<file path="src/rtl/hybrid_jump_sequencer.sv">
// Hybrid-jump MOSFET sequencer: dead-time, dwell and armed jump control.
// Optional watchdog forced jump is built when HYBRID_JUMP_WATCHDOG_EN is defined.
module hybrid_jump_sequencer #(
  parameter int unsigned DEADTIME  = 10,
  parameter int unsigned MIN_DWELL = 100,
  parameter int unsigned WDT_LIMIT = 5000
) (
  input  logic       i_clock,
  input  logic       i_RESET,
  input  logic       i_enable,
  input  logic [3:0] i_jump_req,
  input  logic       i_skip_zero,
  output logic [3:0] o_MOSFET,
  output logic [1:0] o_sigma,
  output logic [1:0] o_mode,
  output logic       o_busy,
  output logic       o_wdt_flag
);

  typedef enum logic [1:0] {
    S_IDLE,
    S_DEAD,
    S_DWELL,
    S_ARMED
  } state_e;

  localparam logic [15:0] DT_LAST = 16'(DEADTIME - 1);
  localparam logic [15:0] DW_LAST = 16'(MIN_DWELL - 1);

  if (DEADTIME < 1 || DEADTIME > 255 ||
      MIN_DWELL < 1 || MIN_DWELL > 65535 ||
      WDT_LIMIT < 1 || WDT_LIMIT > 65535) begin : g_bad_param
    $error("hybrid_jump_sequencer: parameter out of range");
  end

  function automatic logic [3:0] pat_f(input logic [1:0] m);
    case (m)
      2'd0:    pat_f = 4'b1001;
      2'd1:    pat_f = 4'b0011;
      2'd2:    pat_f = 4'b0110;
      default: pat_f = 4'b0011;
    endcase
  endfunction

  function automatic logic [1:0] sig_f(input logic [1:0] m);
    case (m)
      2'd0:    sig_f = 2'b01;
      2'd2:    sig_f = 2'b11;
      default: sig_f = 2'b00;
    endcase
  endfunction

  state_e      state_q, state_d;
  logic [1:0]  mode_q, mode_d;
  logic [1:0]  tgt_q, tgt_d;
  logic        pend_q, pend_d;
  logic [3:0]  mos_q, mos_d;
  logic [1:0]  sig_q, sig_d;
  logic        busy_q, busy_d;
  logic [15:0] cnt_q, cnt_d;

`ifdef HYBRID_JUMP_WATCHDOG_EN
  localparam logic [15:0] WD_LAST = 16'(WDT_LIMIT - 1);
  logic wdt_q, wdt_d;
`endif

  // Next-state and registered-output logic; disable beats everything else.
  always_comb begin
    state_d = state_q;
    mode_d  = mode_q;
    tgt_d   = tgt_q;
    pend_d  = pend_q;
    mos_d   = mos_q;
    sig_d   = sig_q;
    cnt_d   = cnt_q;
`ifdef HYBRID_JUMP_WATCHDOG_EN
    wdt_d   = wdt_q;
`endif
    if (!i_enable) begin
      state_d = S_IDLE;
      mode_d  = 2'd0;
      tgt_d   = 2'd0;
      pend_d  = 1'b0;
      mos_d   = 4'b0000;
      sig_d   = 2'b00;
      cnt_d   = '0;
    end else begin
      unique case (state_q)
        S_IDLE: begin
          state_d = S_DEAD;
          mode_d  = 2'd0;
          mos_d   = 4'b0000;
          sig_d   = sig_f(2'd0);
          cnt_d   = '0;
        end
        S_DEAD: begin
          if (cnt_q == DT_LAST) begin
            state_d = S_DWELL;
            mos_d   = pat_f(mode_q);
            cnt_d   = '0;
          end else begin
            cnt_d = cnt_q + 16'd1;
          end
        end
        S_DWELL: begin
          if (cnt_q == DW_LAST) begin
            state_d = S_ARMED;
            cnt_d   = '0;
          end else begin
            cnt_d = cnt_q + 16'd1;
          end
        end
        S_ARMED: begin
          if (pend_q) begin
            state_d = S_DEAD;
            mode_d  = tgt_q;
            mos_d   = mos_q & pat_f(tgt_q);
            sig_d   = sig_f(tgt_q);
            pend_d  = 1'b0;
            cnt_d   = '0;
          end else if (i_jump_req[mode_q]) begin
            pend_d = 1'b1;
            tgt_d  = mode_q + (i_skip_zero ? 2'd2 : 2'd1);
            cnt_d  = '0;
`ifdef HYBRID_JUMP_WATCHDOG_EN
          end else if (cnt_q == WD_LAST) begin
            pend_d = 1'b1;
            tgt_d  = mode_q + 2'd1;
            wdt_d  = 1'b1;
            cnt_d  = '0;
          end else begin
            cnt_d = cnt_q + 16'd1;
`endif
          end
        end
        default: state_d = S_IDLE;
      endcase
    end
    busy_d = (state_d == S_DEAD);
  end

  // State and output registers with synchronous reset.
  always_ff @(posedge i_clock) begin
    if (i_RESET) begin
      state_q <= S_IDLE;
      mode_q  <= 2'd0;
      tgt_q   <= 2'd0;
      pend_q  <= 1'b0;
      mos_q   <= 4'b0000;
      sig_q   <= 2'b00;
      busy_q  <= 1'b0;
      cnt_q   <= '0;
`ifdef HYBRID_JUMP_WATCHDOG_EN
      wdt_q   <= 1'b0;
`endif
    end else begin
      state_q <= state_d;
      mode_q  <= mode_d;
      tgt_q   <= tgt_d;
      pend_q  <= pend_d;
      mos_q   <= mos_d;
      sig_q   <= sig_d;
      busy_q  <= busy_d;
      cnt_q   <= cnt_d;
`ifdef HYBRID_JUMP_WATCHDOG_EN
      wdt_q   <= wdt_d;
`endif
    end
  end

  assign o_MOSFET = mos_q;
  assign o_sigma  = sig_q;
  assign o_mode   = mode_q;
  assign o_busy   = busy_q;
`ifdef HYBRID_JUMP_WATCHDOG_EN
  assign o_wdt_flag = wdt_q;
`else
  assign o_wdt_flag = 1'b0;
`endif

endmodule

</file>
<file path="config.mk">
export PLATFORM = asap7
export DESIGN_NAME = hybrid_jump_sequencer
export DESIGN_NICKNAME = d
export VERILOG_FILES = /design/src/rtl/hybrid_jump_sequencer.sv
export SDC_FILE = /design/constraint.sdc
export NUM_CORES = 1
export LEC_CHECK = 0
export BUFFER_PORTS_ARGS = -buffer_cell BUFx2_ASAP7_75t_R
export CORE_UTILIZATION = 45
export CORNER = WC
export CTS_CLUSTER_SIZE = 24
export DETAILED_ROUTE_END_ITERATION = 7
export GPL_TIMING_DRIVEN = 0
export HOLD_SLACK_MARGIN = 12.0
export PLACE_DENSITY = 0.73
export REMOVE_ABC_BUFFERS = 1
export SYNTH_ARGS = -nofsm -noshare
export SYNTH_HDL_FRONTEND = slang
export SYNTH_SLANG_ARGS = --single-unit
export TNS_END_PERCENT = 50
</file>
<file path="constraint.sdc">
# times in ps, capacitances in fF
create_clock -name i_clock -period 950 [get_ports i_clock]
set_clock_uncertainty 10 [all_clocks]
set_input_delay 47.5 -clock i_clock [delete_from_list [all_inputs] [get_ports i_clock]]
set_output_delay 47.5 -clock i_clock [all_outputs]
set_load 1 [all_outputs]
</file>
==> impl_results.md, run 1 <==
- Crit. End Element: register
- Die Height: 9.68 um
- Placed cells: 265
- Routability cong.: 0.554
- FP Rows: 28
- RSZ-0062 raised after global routing: no
- Internal cell power: 0.0000404 W
- Worst Hold Class: in -> reg
- Critical Path RT: 996 ps
- Area contributors post-synth: DFFHQNx1 (33%), AO31x2 (7.9%), INVx1 (5.4%)
- Layout Area Growth over Synthesis: 7.63%
- Vias: 1,762
- Fraction of layout cells with a size suffix above 1: 0.359
- Worst slew pin tran: 256 ps
- Avg Inst Size Synth: 0.127 um2
- Crit share post-route: 0.529
- Wire length per cell: 1.56 um
- DR top layer: M5
- VDD IR-drop max: 0.412 mV
- Chip width: 9.68 um
- Share of the synthesized area in the top cell type: 0.329
- DRT iter0 DRCs: 18
- Tmin final: 503 ps
- CTS tree: built
- WHS Path Cells: 3
- DRC viols: 0
- Setup TNS: 0 ps
- Flop pwr share: 0.569
- FF+latch count, synth: 30
- First-pass GRT wire length: 677 um
- Post-place setup slack: 460 ps
- M2 Routed Length: 167 um
- H-tree depth: 2
- Relative slew slack: 0.201
- Reg2reg path depth: 5
- Largest area contributor in the netlist: DFFHQNx1
- Final Setup Violations: 0
- Crit Path Class: reg -> reg
- Max Buffers Root-to-Sink: 2
- Final HPWL DP: 309 um
- ANT cells: 0
- DRT antenna net count: 0
- Ports: 18
- Pin count of the biggest net entering global routing: 17
- CTS Buf Count: 5
- Post-route setup slack: 447 ps
- Sw frac: 0.217
- Clock share of power: 0.381
- Vias in the first global route: 1,589
- Die area: 93.7 um2
- Max frequency: 1990 MHz
- Clock Latency Late Sink: 75 ps
- YS warnings: 1
- Status: finished, final reports clean
- Top cells by count, synth: INVx1 (33), DFFHQNx1 (30), NOR2x1 (12)
- Count leader, synth: INVx1
- Post-CTS Setup Bufs: 0
- M4 WL: 32 um
- P_sw: 0.0000113 W
- Synthesized instance count: 209
- Global route overflow: 0
- Post-layout nets: 224
- Total iterations of the first detailed-routing run: 4
- P_leak: 349 nW
- Critical Path Stages: 5
- Largest stage delay, worst path: 123 ps
- Async SR Flop Fraction: 0
- Critical path buffers and inverters: 1
- Total GRT Usage: 0.0584
- Clk slew on worst S/H paths: 47 ps
- Total Wirelength: 425 um
- Starting Density: 0.461
- Cell Area, Synth: 26.6 um2
- CTS sink count: 30
- Fraction of the yosys area taken by sequential cells: 0.329
- Slew Viols, Final: 0
- Critical Path Fanout Max: 15
- Non-filler instance count after layout: 273
- Final Hold Fails: 0
- Delay-heaviest family, CP: compound AO/OA/AOI/OAI gates
- Power per cell area: 1820 nW/um2
- Core Region: 57.6 um2
- Top FF cell, synth: DFFHQNx1
- Port bufs: 16
- Crit path DAT: 548 ps
- Max Cap Viol: 0
- Worst setup SP type: register
- Synth cell types: 33
- CP cell instances: INVx4, OA211x2, OAI21x1, AND5x1, OA21x2
- Routed length on M3: 208 um
- Root Driver: BUFx2
- Cts repair resizes: 0
- Via/cell ratio: 6.45
- Hold-fix buffers, CTS: 0
- Slowest cell on the critical path: DFFHQNx1
- Logic pwr share: 0.050
-- cell usage in the layout, fill, tap and decap left out, types with 3 or more instances in the layout --
master	Yosys	routed
OA211x2	11	11
AND3x1	8	8
INVx1	33	33
OAI21x1	4	4
AND2x2	8	8
OR3x1	8	8
NAND2x1	10	10
OR4x2	4	4
AO21x1	11	11
NOR2x1	12	12
DFFHQNx1	30	30
OA21x2	8	8
OA31x2	3	3
AO31x2	9	9
AOI21x1	6	6
OR4x1	6	6
AND4x1	5	5
OR2x2	3	3
BUFx2	4	22
-- cells by family after synthesis --
family                 Yosys count  share of synthesized area
flip-flops                      30                      0.329
buffers and inverters           50                      0.115
other                            1                    0.00165
XOR/XNOR                         3                     0.0181
AO/OA/AOI/OAI                   53                      0.270
AND/OR/NAND/NOR                 72                      0.266
-- layer usage --
layer	track usage	vias up
M1	-	724
M2	0.127	949
M3	0.116	70
M4	0.0167	19
M5	0.0244	0
M6	0	0
M7	0	-
-- final timing paths --
check                                   end        start  slack [ps]
worst max-delay path               cnt_q[9]    o_mode[0]         447
worst min-delay path                 o_busy     i_enable          25
worst max register to register     cnt_q[9]    o_mode[0]         447
worst min register to register  o_MOSFET[0]  o_MOSFET[0]          87
-- layout make-up --
cell class | count | area, um2
fill | 302 | 29.0
multi-input combinational | 128 | 14.7
sequential | 30 | 8.75
tap | 56 | 1.63
inverter | 34 | 1.53
timing repair buffer | 16 | 1.17
clock buffer | 8 | 0.758
tie | 1 | 0.0437
-- registers in the layout (all words and copies together) (netlist names) --
name and cells:
tgt_q 2, o_sigma 2, cnt_q 16, o_MOSFET 4
o_busy 1, state_q 2, pend_q 1, o_mode 2
-- tightest hold or removal path, cell delays in order --
cell	delay [ps]
BUFx2	25
AND2x2	38
AND3x1	26
-- power by group through the flow --
stage                     registers, W   logic [W]  clock network, W
final                        0.0000296  0.00000260         0.0000198
after global routing         0.0000296  0.00000272         0.0000209
after CTS                    0.0000296  0.00000263         0.0000200
after detailed placement     0.0000309  0.00000262                 0
after global placement       0.0000309  0.00000260                 0
after floorplan              0.0000309  0.00000185                 0
-- through the flow --
| step | utilization | instance area, um2 | power (W) | hold slack [ps] |
|---|---|---|---|---|
| after CTS | 0.496 | 28.6 | 0.0000522 | 24.8 |
| after global placement | 0.483 | 27.8 | 0.0000335 | 87.3 |
| after global routing | 0.496 | 28.6 | 0.0000533 | 20.4 |
| final | 0.496 | 28.6 | 0.0000520 | 25.5 |
| after detailed placement | 0.483 | 27.8 | 0.0000335 | 88.0 |
| after floorplan | - | 25.0 | 0.0000327 | 77.8 |
Note: power is estimated with default switching activity, not from simulation.
==> run 2: changes to the inputs <==
--- a/config.mk
+++ b/config.mk
@@ -12,7 +12,7 @@
 export DETAILED_ROUTE_END_ITERATION = 7
 export GPL_TIMING_DRIVEN = 0
 export HOLD_SLACK_MARGIN = 12.0
-export PLACE_DENSITY = 0.73
+export PLACE_DENSITY = 0.75
 export REMOVE_ABC_BUFFERS = 1
 export SYNTH_ARGS = -nofsm -noshare
 export SYNTH_HDL_FRONTEND = slang
==> constraint.sdc (replaced) <==
# times in ps, capacitances in fF
create_clock -name i_clock -period 461 [get_ports i_clock]
set_clock_uncertainty 10 [all_clocks]
set_input_delay 23.05 -clock i_clock [delete_from_list [all_inputs] [get_ports i_clock]]
set_output_delay 23.05 -clock i_clock [all_outputs]
set_load 1 [all_outputs]
==> run 2 against run 1 <==
Against the previous run: sequential share of layout area is 0.84 points lower; critical path type unchanged; global-route usage increased by 0.52 points; count of clock-buffer cells in the layout did not move; register-to-register slack lost 440 ps; critical endpoint is now cnt_q[10]; largest cell class unchanged; cell count rose by 2.9%; fmax increased by 12%; first-iteration DRC count grew 72%; highest routed layer unchanged; via count up 3.4%; cell area up 3.2%.
==> impl_results.md, run 2 (synthesis results as in run 1) <==
- Status: finished, final reports clean
- Slew Viols, Final: 0
- Chip width: 9.68 um
- CTS tree: built
- P_sw: 0.0000239 W
- Via/cell ratio: 6.48
- M4 WL: 33 um
- Worst Hold Class: in -> reg
- Power per cell area: 3650 nW/um2
- VDD IR-drop max: 1.27 mV
- Max frequency: 2220 MHz
- Final Setup Violations: 0
- Worst setup SP type: register
- Pin count of the biggest net entering global routing: 13
- Worst slew pin tran: 207 ps
- Total iterations of the first detailed-routing run: 4
- Wire length per cell: 1.63 um
- H-tree depth: 2
- Crit. End Element: register
- Clock Latency Late Sink: 75 ps
- Largest stage delay, worst path: 115 ps
- Relative slew slack: 0.352
- DRT antenna net count: 0
- Root Driver: BUFx2
- Vias: 1,822
- Most flop-heavy register: cnt_q
- GRT Max-Usage Layer: M2
- Die Height: 9.68 um
- Final HPWL DP: 310 um
- Core Region: 57.6 um2
- Sw frac: 0.222
- Critical Path RT: 504 ps
- Commonest non-fill, non-tap cell in the layout: INVx1
- M2 Routed Length: 181 um
- Ports: 18
- Crit Reg-Reg Endpoint: cnt_q[10]
- Max reg flops: 16
- Global route overflow: 0
- Port bufs: 16
- Total GRT Usage: 0.0636
- Die area: 93.7 um2
- Starting Density: 0.461
- Flop pwr share: 0.566
- CTS Buf Count: 5
- Max Buffers Root-to-Sink: 2
- Commonest non-fill, non-tap cells in the layout: INVx1 (33), DFFHQNx1 (28), BUFx2 (27)
- Total Wirelength: 459 um
- Tmin final: 450 ps
- WHS Path Cells: 5
- RSZ-0062 raised after global routing: yes
- First-pass GRT wire length: 746 um
- Logic pwr share: 0.051
- Final Hold Fails: 0
- GR M2 Demand/Resource: 0.136
- Crit path DAT: 492 ps
- Clock share of power: 0.383
- Internal cell power: 0.0000835 W
- Post-layout nets: 232
- Routed length on M3: 230 um
- Layout Area Growth over Synthesis: 11.0%
- Crit Reg-Reg Startpoint: state_q[0]
- Crit share post-route: 0.976
- CTS sink count: 30
- Worst Hold End: state_q[0]
- Final core occ: 0.512
- Vias in the first global route: 1,702
- Grt M4 use: 0.0216
- GR Util M3: 0.133
- Reg-to-reg setup timing slack: 11 ps
- Routability cong.: 0.540
- ANT cells: 0
- Post-place setup slack: -31.0 ps
- Reg2reg path depth: 5
- Slowest cell on the critical path: DFFHQNx1
- Max Cap Viol: 0
- Delay-heaviest family, CP: compound AO/OA/AOI/OAI gates
- DRC viols: 0
- Hold wc startpoint: i_RESET
- Critical Path Fanout Max: 12
- Critical path buffers and inverters: 0
- Crit Path Class: reg -> reg
- Post-route setup slack: 11.2 ps
- Fraction of layout cells with a size suffix above 1: 0.391
- FP Rows: 28
- Clk slew on worst S/H paths: 44 ps
- CP cell instances: NOR2x1, AND2x2, OA21x2, OA31x2, AND4x1
- P_leak: 368 nW
- DRT iter0 DRCs: 31
-- run 2: cell types whose count changed in the layout (fill, tap and decap cells not counted), sizes merged --
cell	delta
OA31	+1
BUF	+7
-- run 2: metrics by stage --
step	setup TNS [ps]	hold WS, ps	area (um2)	std cells	total power [W]
2_1_floorplan	0	53.4	25.0	193	0.0000671
3_3_place_gp	-295	87.0	27.8	265	0.0000686
3_5_place_dp	-309	87.4	27.8	265	0.0000687
4_1_cts	0	18.2	29.3	279	0.000108
5_1_grt	-0.868	17.7	29.5	281	0.000110
6_report	0	19.1	29.5	281	0.000108
-- run 2: layout make-up --
type,count,area (um2)
clock buffer,8,0.758
inverter,34,1.53
multi-input combinational,129,14.9
tap,56,1.63
fill,302,28.1
tie,1,0.0437
timing repair buffer,23,1.82
sequential,30,8.78
-- run 2: repair_timing --
| action | 4_1_cts | 5_1_grt |
|---|---|---|
| pin swaps | 2 | 0 |
| hold buffers | 2 | 0 |
| endpoints found under the hold margin | 1 | 0 |
| endpoints found under the setup margin | 16 | 2 |
| gates resized for setup | 1 | 1 |
| gates cloned | 1 | 0 |
| setup buffers | 3 | 2 |
-- run 2: per-layer routing --
| layer | vias up | part of all wire |
|---|---|---|
| M2 | 985 | 0.39 |
| M3 | 77 | 0.50 |
| M4 | 17 | 0.072 |
| M5 | 0 | 0.028 |
| M7 | - | 0 |
| M6 | 0 | 0 |
| M1 | 743 | - |
-- run 2: worst max path at each step --
stage          startpoint   endpoint  slack [ps]  depth (start not counted)
4_1_cts          cnt_q[4]  cnt_q[14]           3                          5
6_report       state_q[0]  cnt_q[10]          11                          5
5_1_grt        state_q[0]  cnt_q[10]        -0.9                          5
3_5_place_dp    o_mode[0]   cnt_q[9]         -31                          5
2_1_floorplan   o_mode[0]   cnt_q[9]           6                          5
3_3_place_gp    o_mode[0]   cnt_q[9]         -28                          5
-- run 2: power by group through the flow --
stage                     clock [W]  combinational (W)  sequential [W]
final                     0.0000412         0.00000552       0.0000609
after global routing      0.0000435         0.00000580       0.0000609
after CTS                 0.0000414         0.00000554       0.0000609
after detailed placement          0         0.00000513       0.0000635
after global placement            0         0.00000509       0.0000635
after floorplan                   0         0.00000357       0.0000635
-- run 2: worst register-to-register path, delay by kind of cell (launching register included) --
family / cells / stage delay, ps
AO/OA/AOI/OAI: 2 / 152
flip-flops: 1 / 115
AND/OR/NAND/NOR: 3 / 152
==> run 3: changes to the inputs <==
--- a/config.mk
+++ b/config.mk
@@ -6,13 +6,13 @@
 export NUM_CORES = 1
 export LEC_CHECK = 0
 export BUFFER_PORTS_ARGS = -buffer_cell BUFx2_ASAP7_75t_R
-export CORE_UTILIZATION = 45
+export CORE_UTILIZATION = 30
 export CORNER = WC
 export CTS_CLUSTER_SIZE = 24
 export DETAILED_ROUTE_END_ITERATION = 7
 export GPL_TIMING_DRIVEN = 0
 export HOLD_SLACK_MARGIN = 12.0
-export PLACE_DENSITY = 0.75
+export PLACE_DENSITY = 0.58
 export REMOVE_ABC_BUFFERS = 1
 export SYNTH_ARGS = -nofsm -noshare
 export SYNTH_HDL_FRONTEND = slang
==> run 3 against run 2 <==
Against the previous run: cell count grew 5.0%; wire length shrank 1.7%; combinational power about the same; die area grew 39%; worst hold slack improved by 0.12 ps; first-iteration DRC count fell by 9.7%; cell area grew 1.3%; critical endpoint is now cnt_q[14].
==> impl_results.md, run 3 (synthesis results as in run 1) <==
- DRT antenna net count: 0
- Post-place setup slack: -30.2 ps
- Core Region: 85.8 um2
- Critical Path RT: 505 ps
- Internal cell power: 0.0000809 W
- Relative slew slack: 0.371
- RSZ-0062 raised after global routing: no
- Clock Latency Late Sink: 75 ps
- VDD IR-drop max: 1.05 mV
- Fill count: 420
- Logic pwr share: 0.052
- Vias: 1,764
- Wire length per cell: 1.53 um
- Crit share post-route: 0.975
- DRT iter0 DRCs: 28
- Starting Density: 0.310
- Chip width: 11.4 um
- CTS tree: built
- ANT cells: 0
- FP Rows: 34
- Total power: 0.000106 W
- Slew Viols, Final: 0
- Die Height: 11.4 um
- Max reg flops: 16
- Fraction of layout cells with a size suffix above 1: 0.392
- Max Buffers Root-to-Sink: 2
- CTS sink count: 30
- Total GRT Usage: 0.0428
- Max Cap Viol: 0
- Crit. End Element: register
- Worst setup SP type: register
- Final Setup Violations: 0
- Post-layout nets: 234
- Clock share of power: 0.372
- H-tree depth: 2
- Most flop-heavy register: cnt_q
- CTS Buf Count: 5
- P_sw: 0.0000245 W
- Worst slew pin tran: 201 ps
- Flop pwr share: 0.576
- Power per cell area: 3540 nW/um2
- Total Wirelength: 451 um
- Pin count of the biggest net entering global routing: 13
- Crit Path Class: reg -> reg
- DRC viols: 0
- Placed cells: 277
- Via/cell ratio: 5.98
- Total iterations of the first detailed-routing run: 3
- Worst Hold Class: in -> reg
- Critical Path Fanout Max: 6
- P_leak: 369 nW
- Commonest non-fill, non-tap cell in the layout: INVx1
- Routability cong.: 0.522
- Port bufs: 16
- Layout Area Growth over Synthesis: 12.5%
- Die area: 130 um2
- Tmin final: 450 ps
- Crit path DAT: 494 ps
- Final Hold Fails: 0
- Post-route setup slack: 11.4 ps
- Ports: 18
- Final core occ: 0.348
- Sw frac: 0.232
- Non-filler instance count after layout: 295
- Clk slew on worst S/H paths: 48 ps
- Vias in the first global route: 1,641
- Global route overflow: 0
- Status: finished, final reports clean
- Final HPWL DP: 316 um
- First-pass GRT wire length: 741 um
- Root Driver: BUFx2
- Commonest non-fill, non-tap cells in the layout: INVx1 (33), DFFHQNx1 (29), BUFx2 (28)
- Max frequency: 2220 MHz
-- run 3: cell types whose count changed in the layout (fill, tap and decap cells not counted), sizes merged --
cell | previous run | this run
BUF | 31 | 33
-- run 3: area by class of cell --
class                      instances  area [um2]  share of cell area
sequential                        30        8.76               0.293
timing repair buffer              25        1.91              0.0640
clock buffer                       8       0.714              0.0239
multi-input combinational        129        14.9               0.500
inverter                          34        1.53              0.0513
tie                                1      0.0437             0.00146
tap                               68        1.98              0.0664
-- run 3: power groups by stage --
stage	sequential, W	clock [W]	combinational [W]
finish	0.0000609	0.0000393	0.00000551
global route	0.0000609	0.0000420	0.00000584
CTS	0.0000609	0.0000398	0.00000556
detailed placement	0.0000635	0	0.00000514
global placement	0.0000635	0	0.00000513
floorplan	0.0000635	0	0.00000357
-- run 3: timing repair --
action / in CTS / in global routing
setup buffers: 4 / 3
gates cloned: 1 / 0
hold buffers: 2 / 0
hold endpoints to repair: 1 / 0
setup endpoints to repair: 16 / 2
gates resized for setup: 1 / 0
pin swaps: 2 / 1
-- run 3: worst paths after layout --
check                              endpoint  depth (start not counted)         from  slack [ps]
worst max-delay path              cnt_q[14]                          5     cnt_q[5]          11
worst min-delay path             state_q[0]                          5      i_RESET          19
worst max register to register    cnt_q[14]                          5     cnt_q[5]          11
worst min register to register  o_MOSFET[0]                          2  o_MOSFET[0]          88
-- run 3: layer usage --
layer  vias up  wire [um]  global-route usage  share of wire
M5           0         12              0.0121          0.027
M7           -          0                   0              0
M4          15         25              0.0150          0.055
M1         747          -                   -              -
M3          56        212              0.0825           0.47
M6           0          0                   0              0
M2         946        201              0.0989           0.45
-- run 3: worst max-delay path, stage by stage, from the launching register on --
cell and delay (ps):
DFFHQNx1 115, OR4x2 92, OR4x1 72, OR5x1 79, OAI21x1 19, OA211x2 41
-- run 3: metrics by stage --
step	TNS, ps	hold WS, ps	cell area [um2]
after floorplan	0	53.4	25.0
after global placement	-358	87.6	28.2
after detailed placement	-346	88.8	28.2
after CTS	0	18.2	29.6
after global routing	0	16.3	29.9
final	0	19.2	29.9
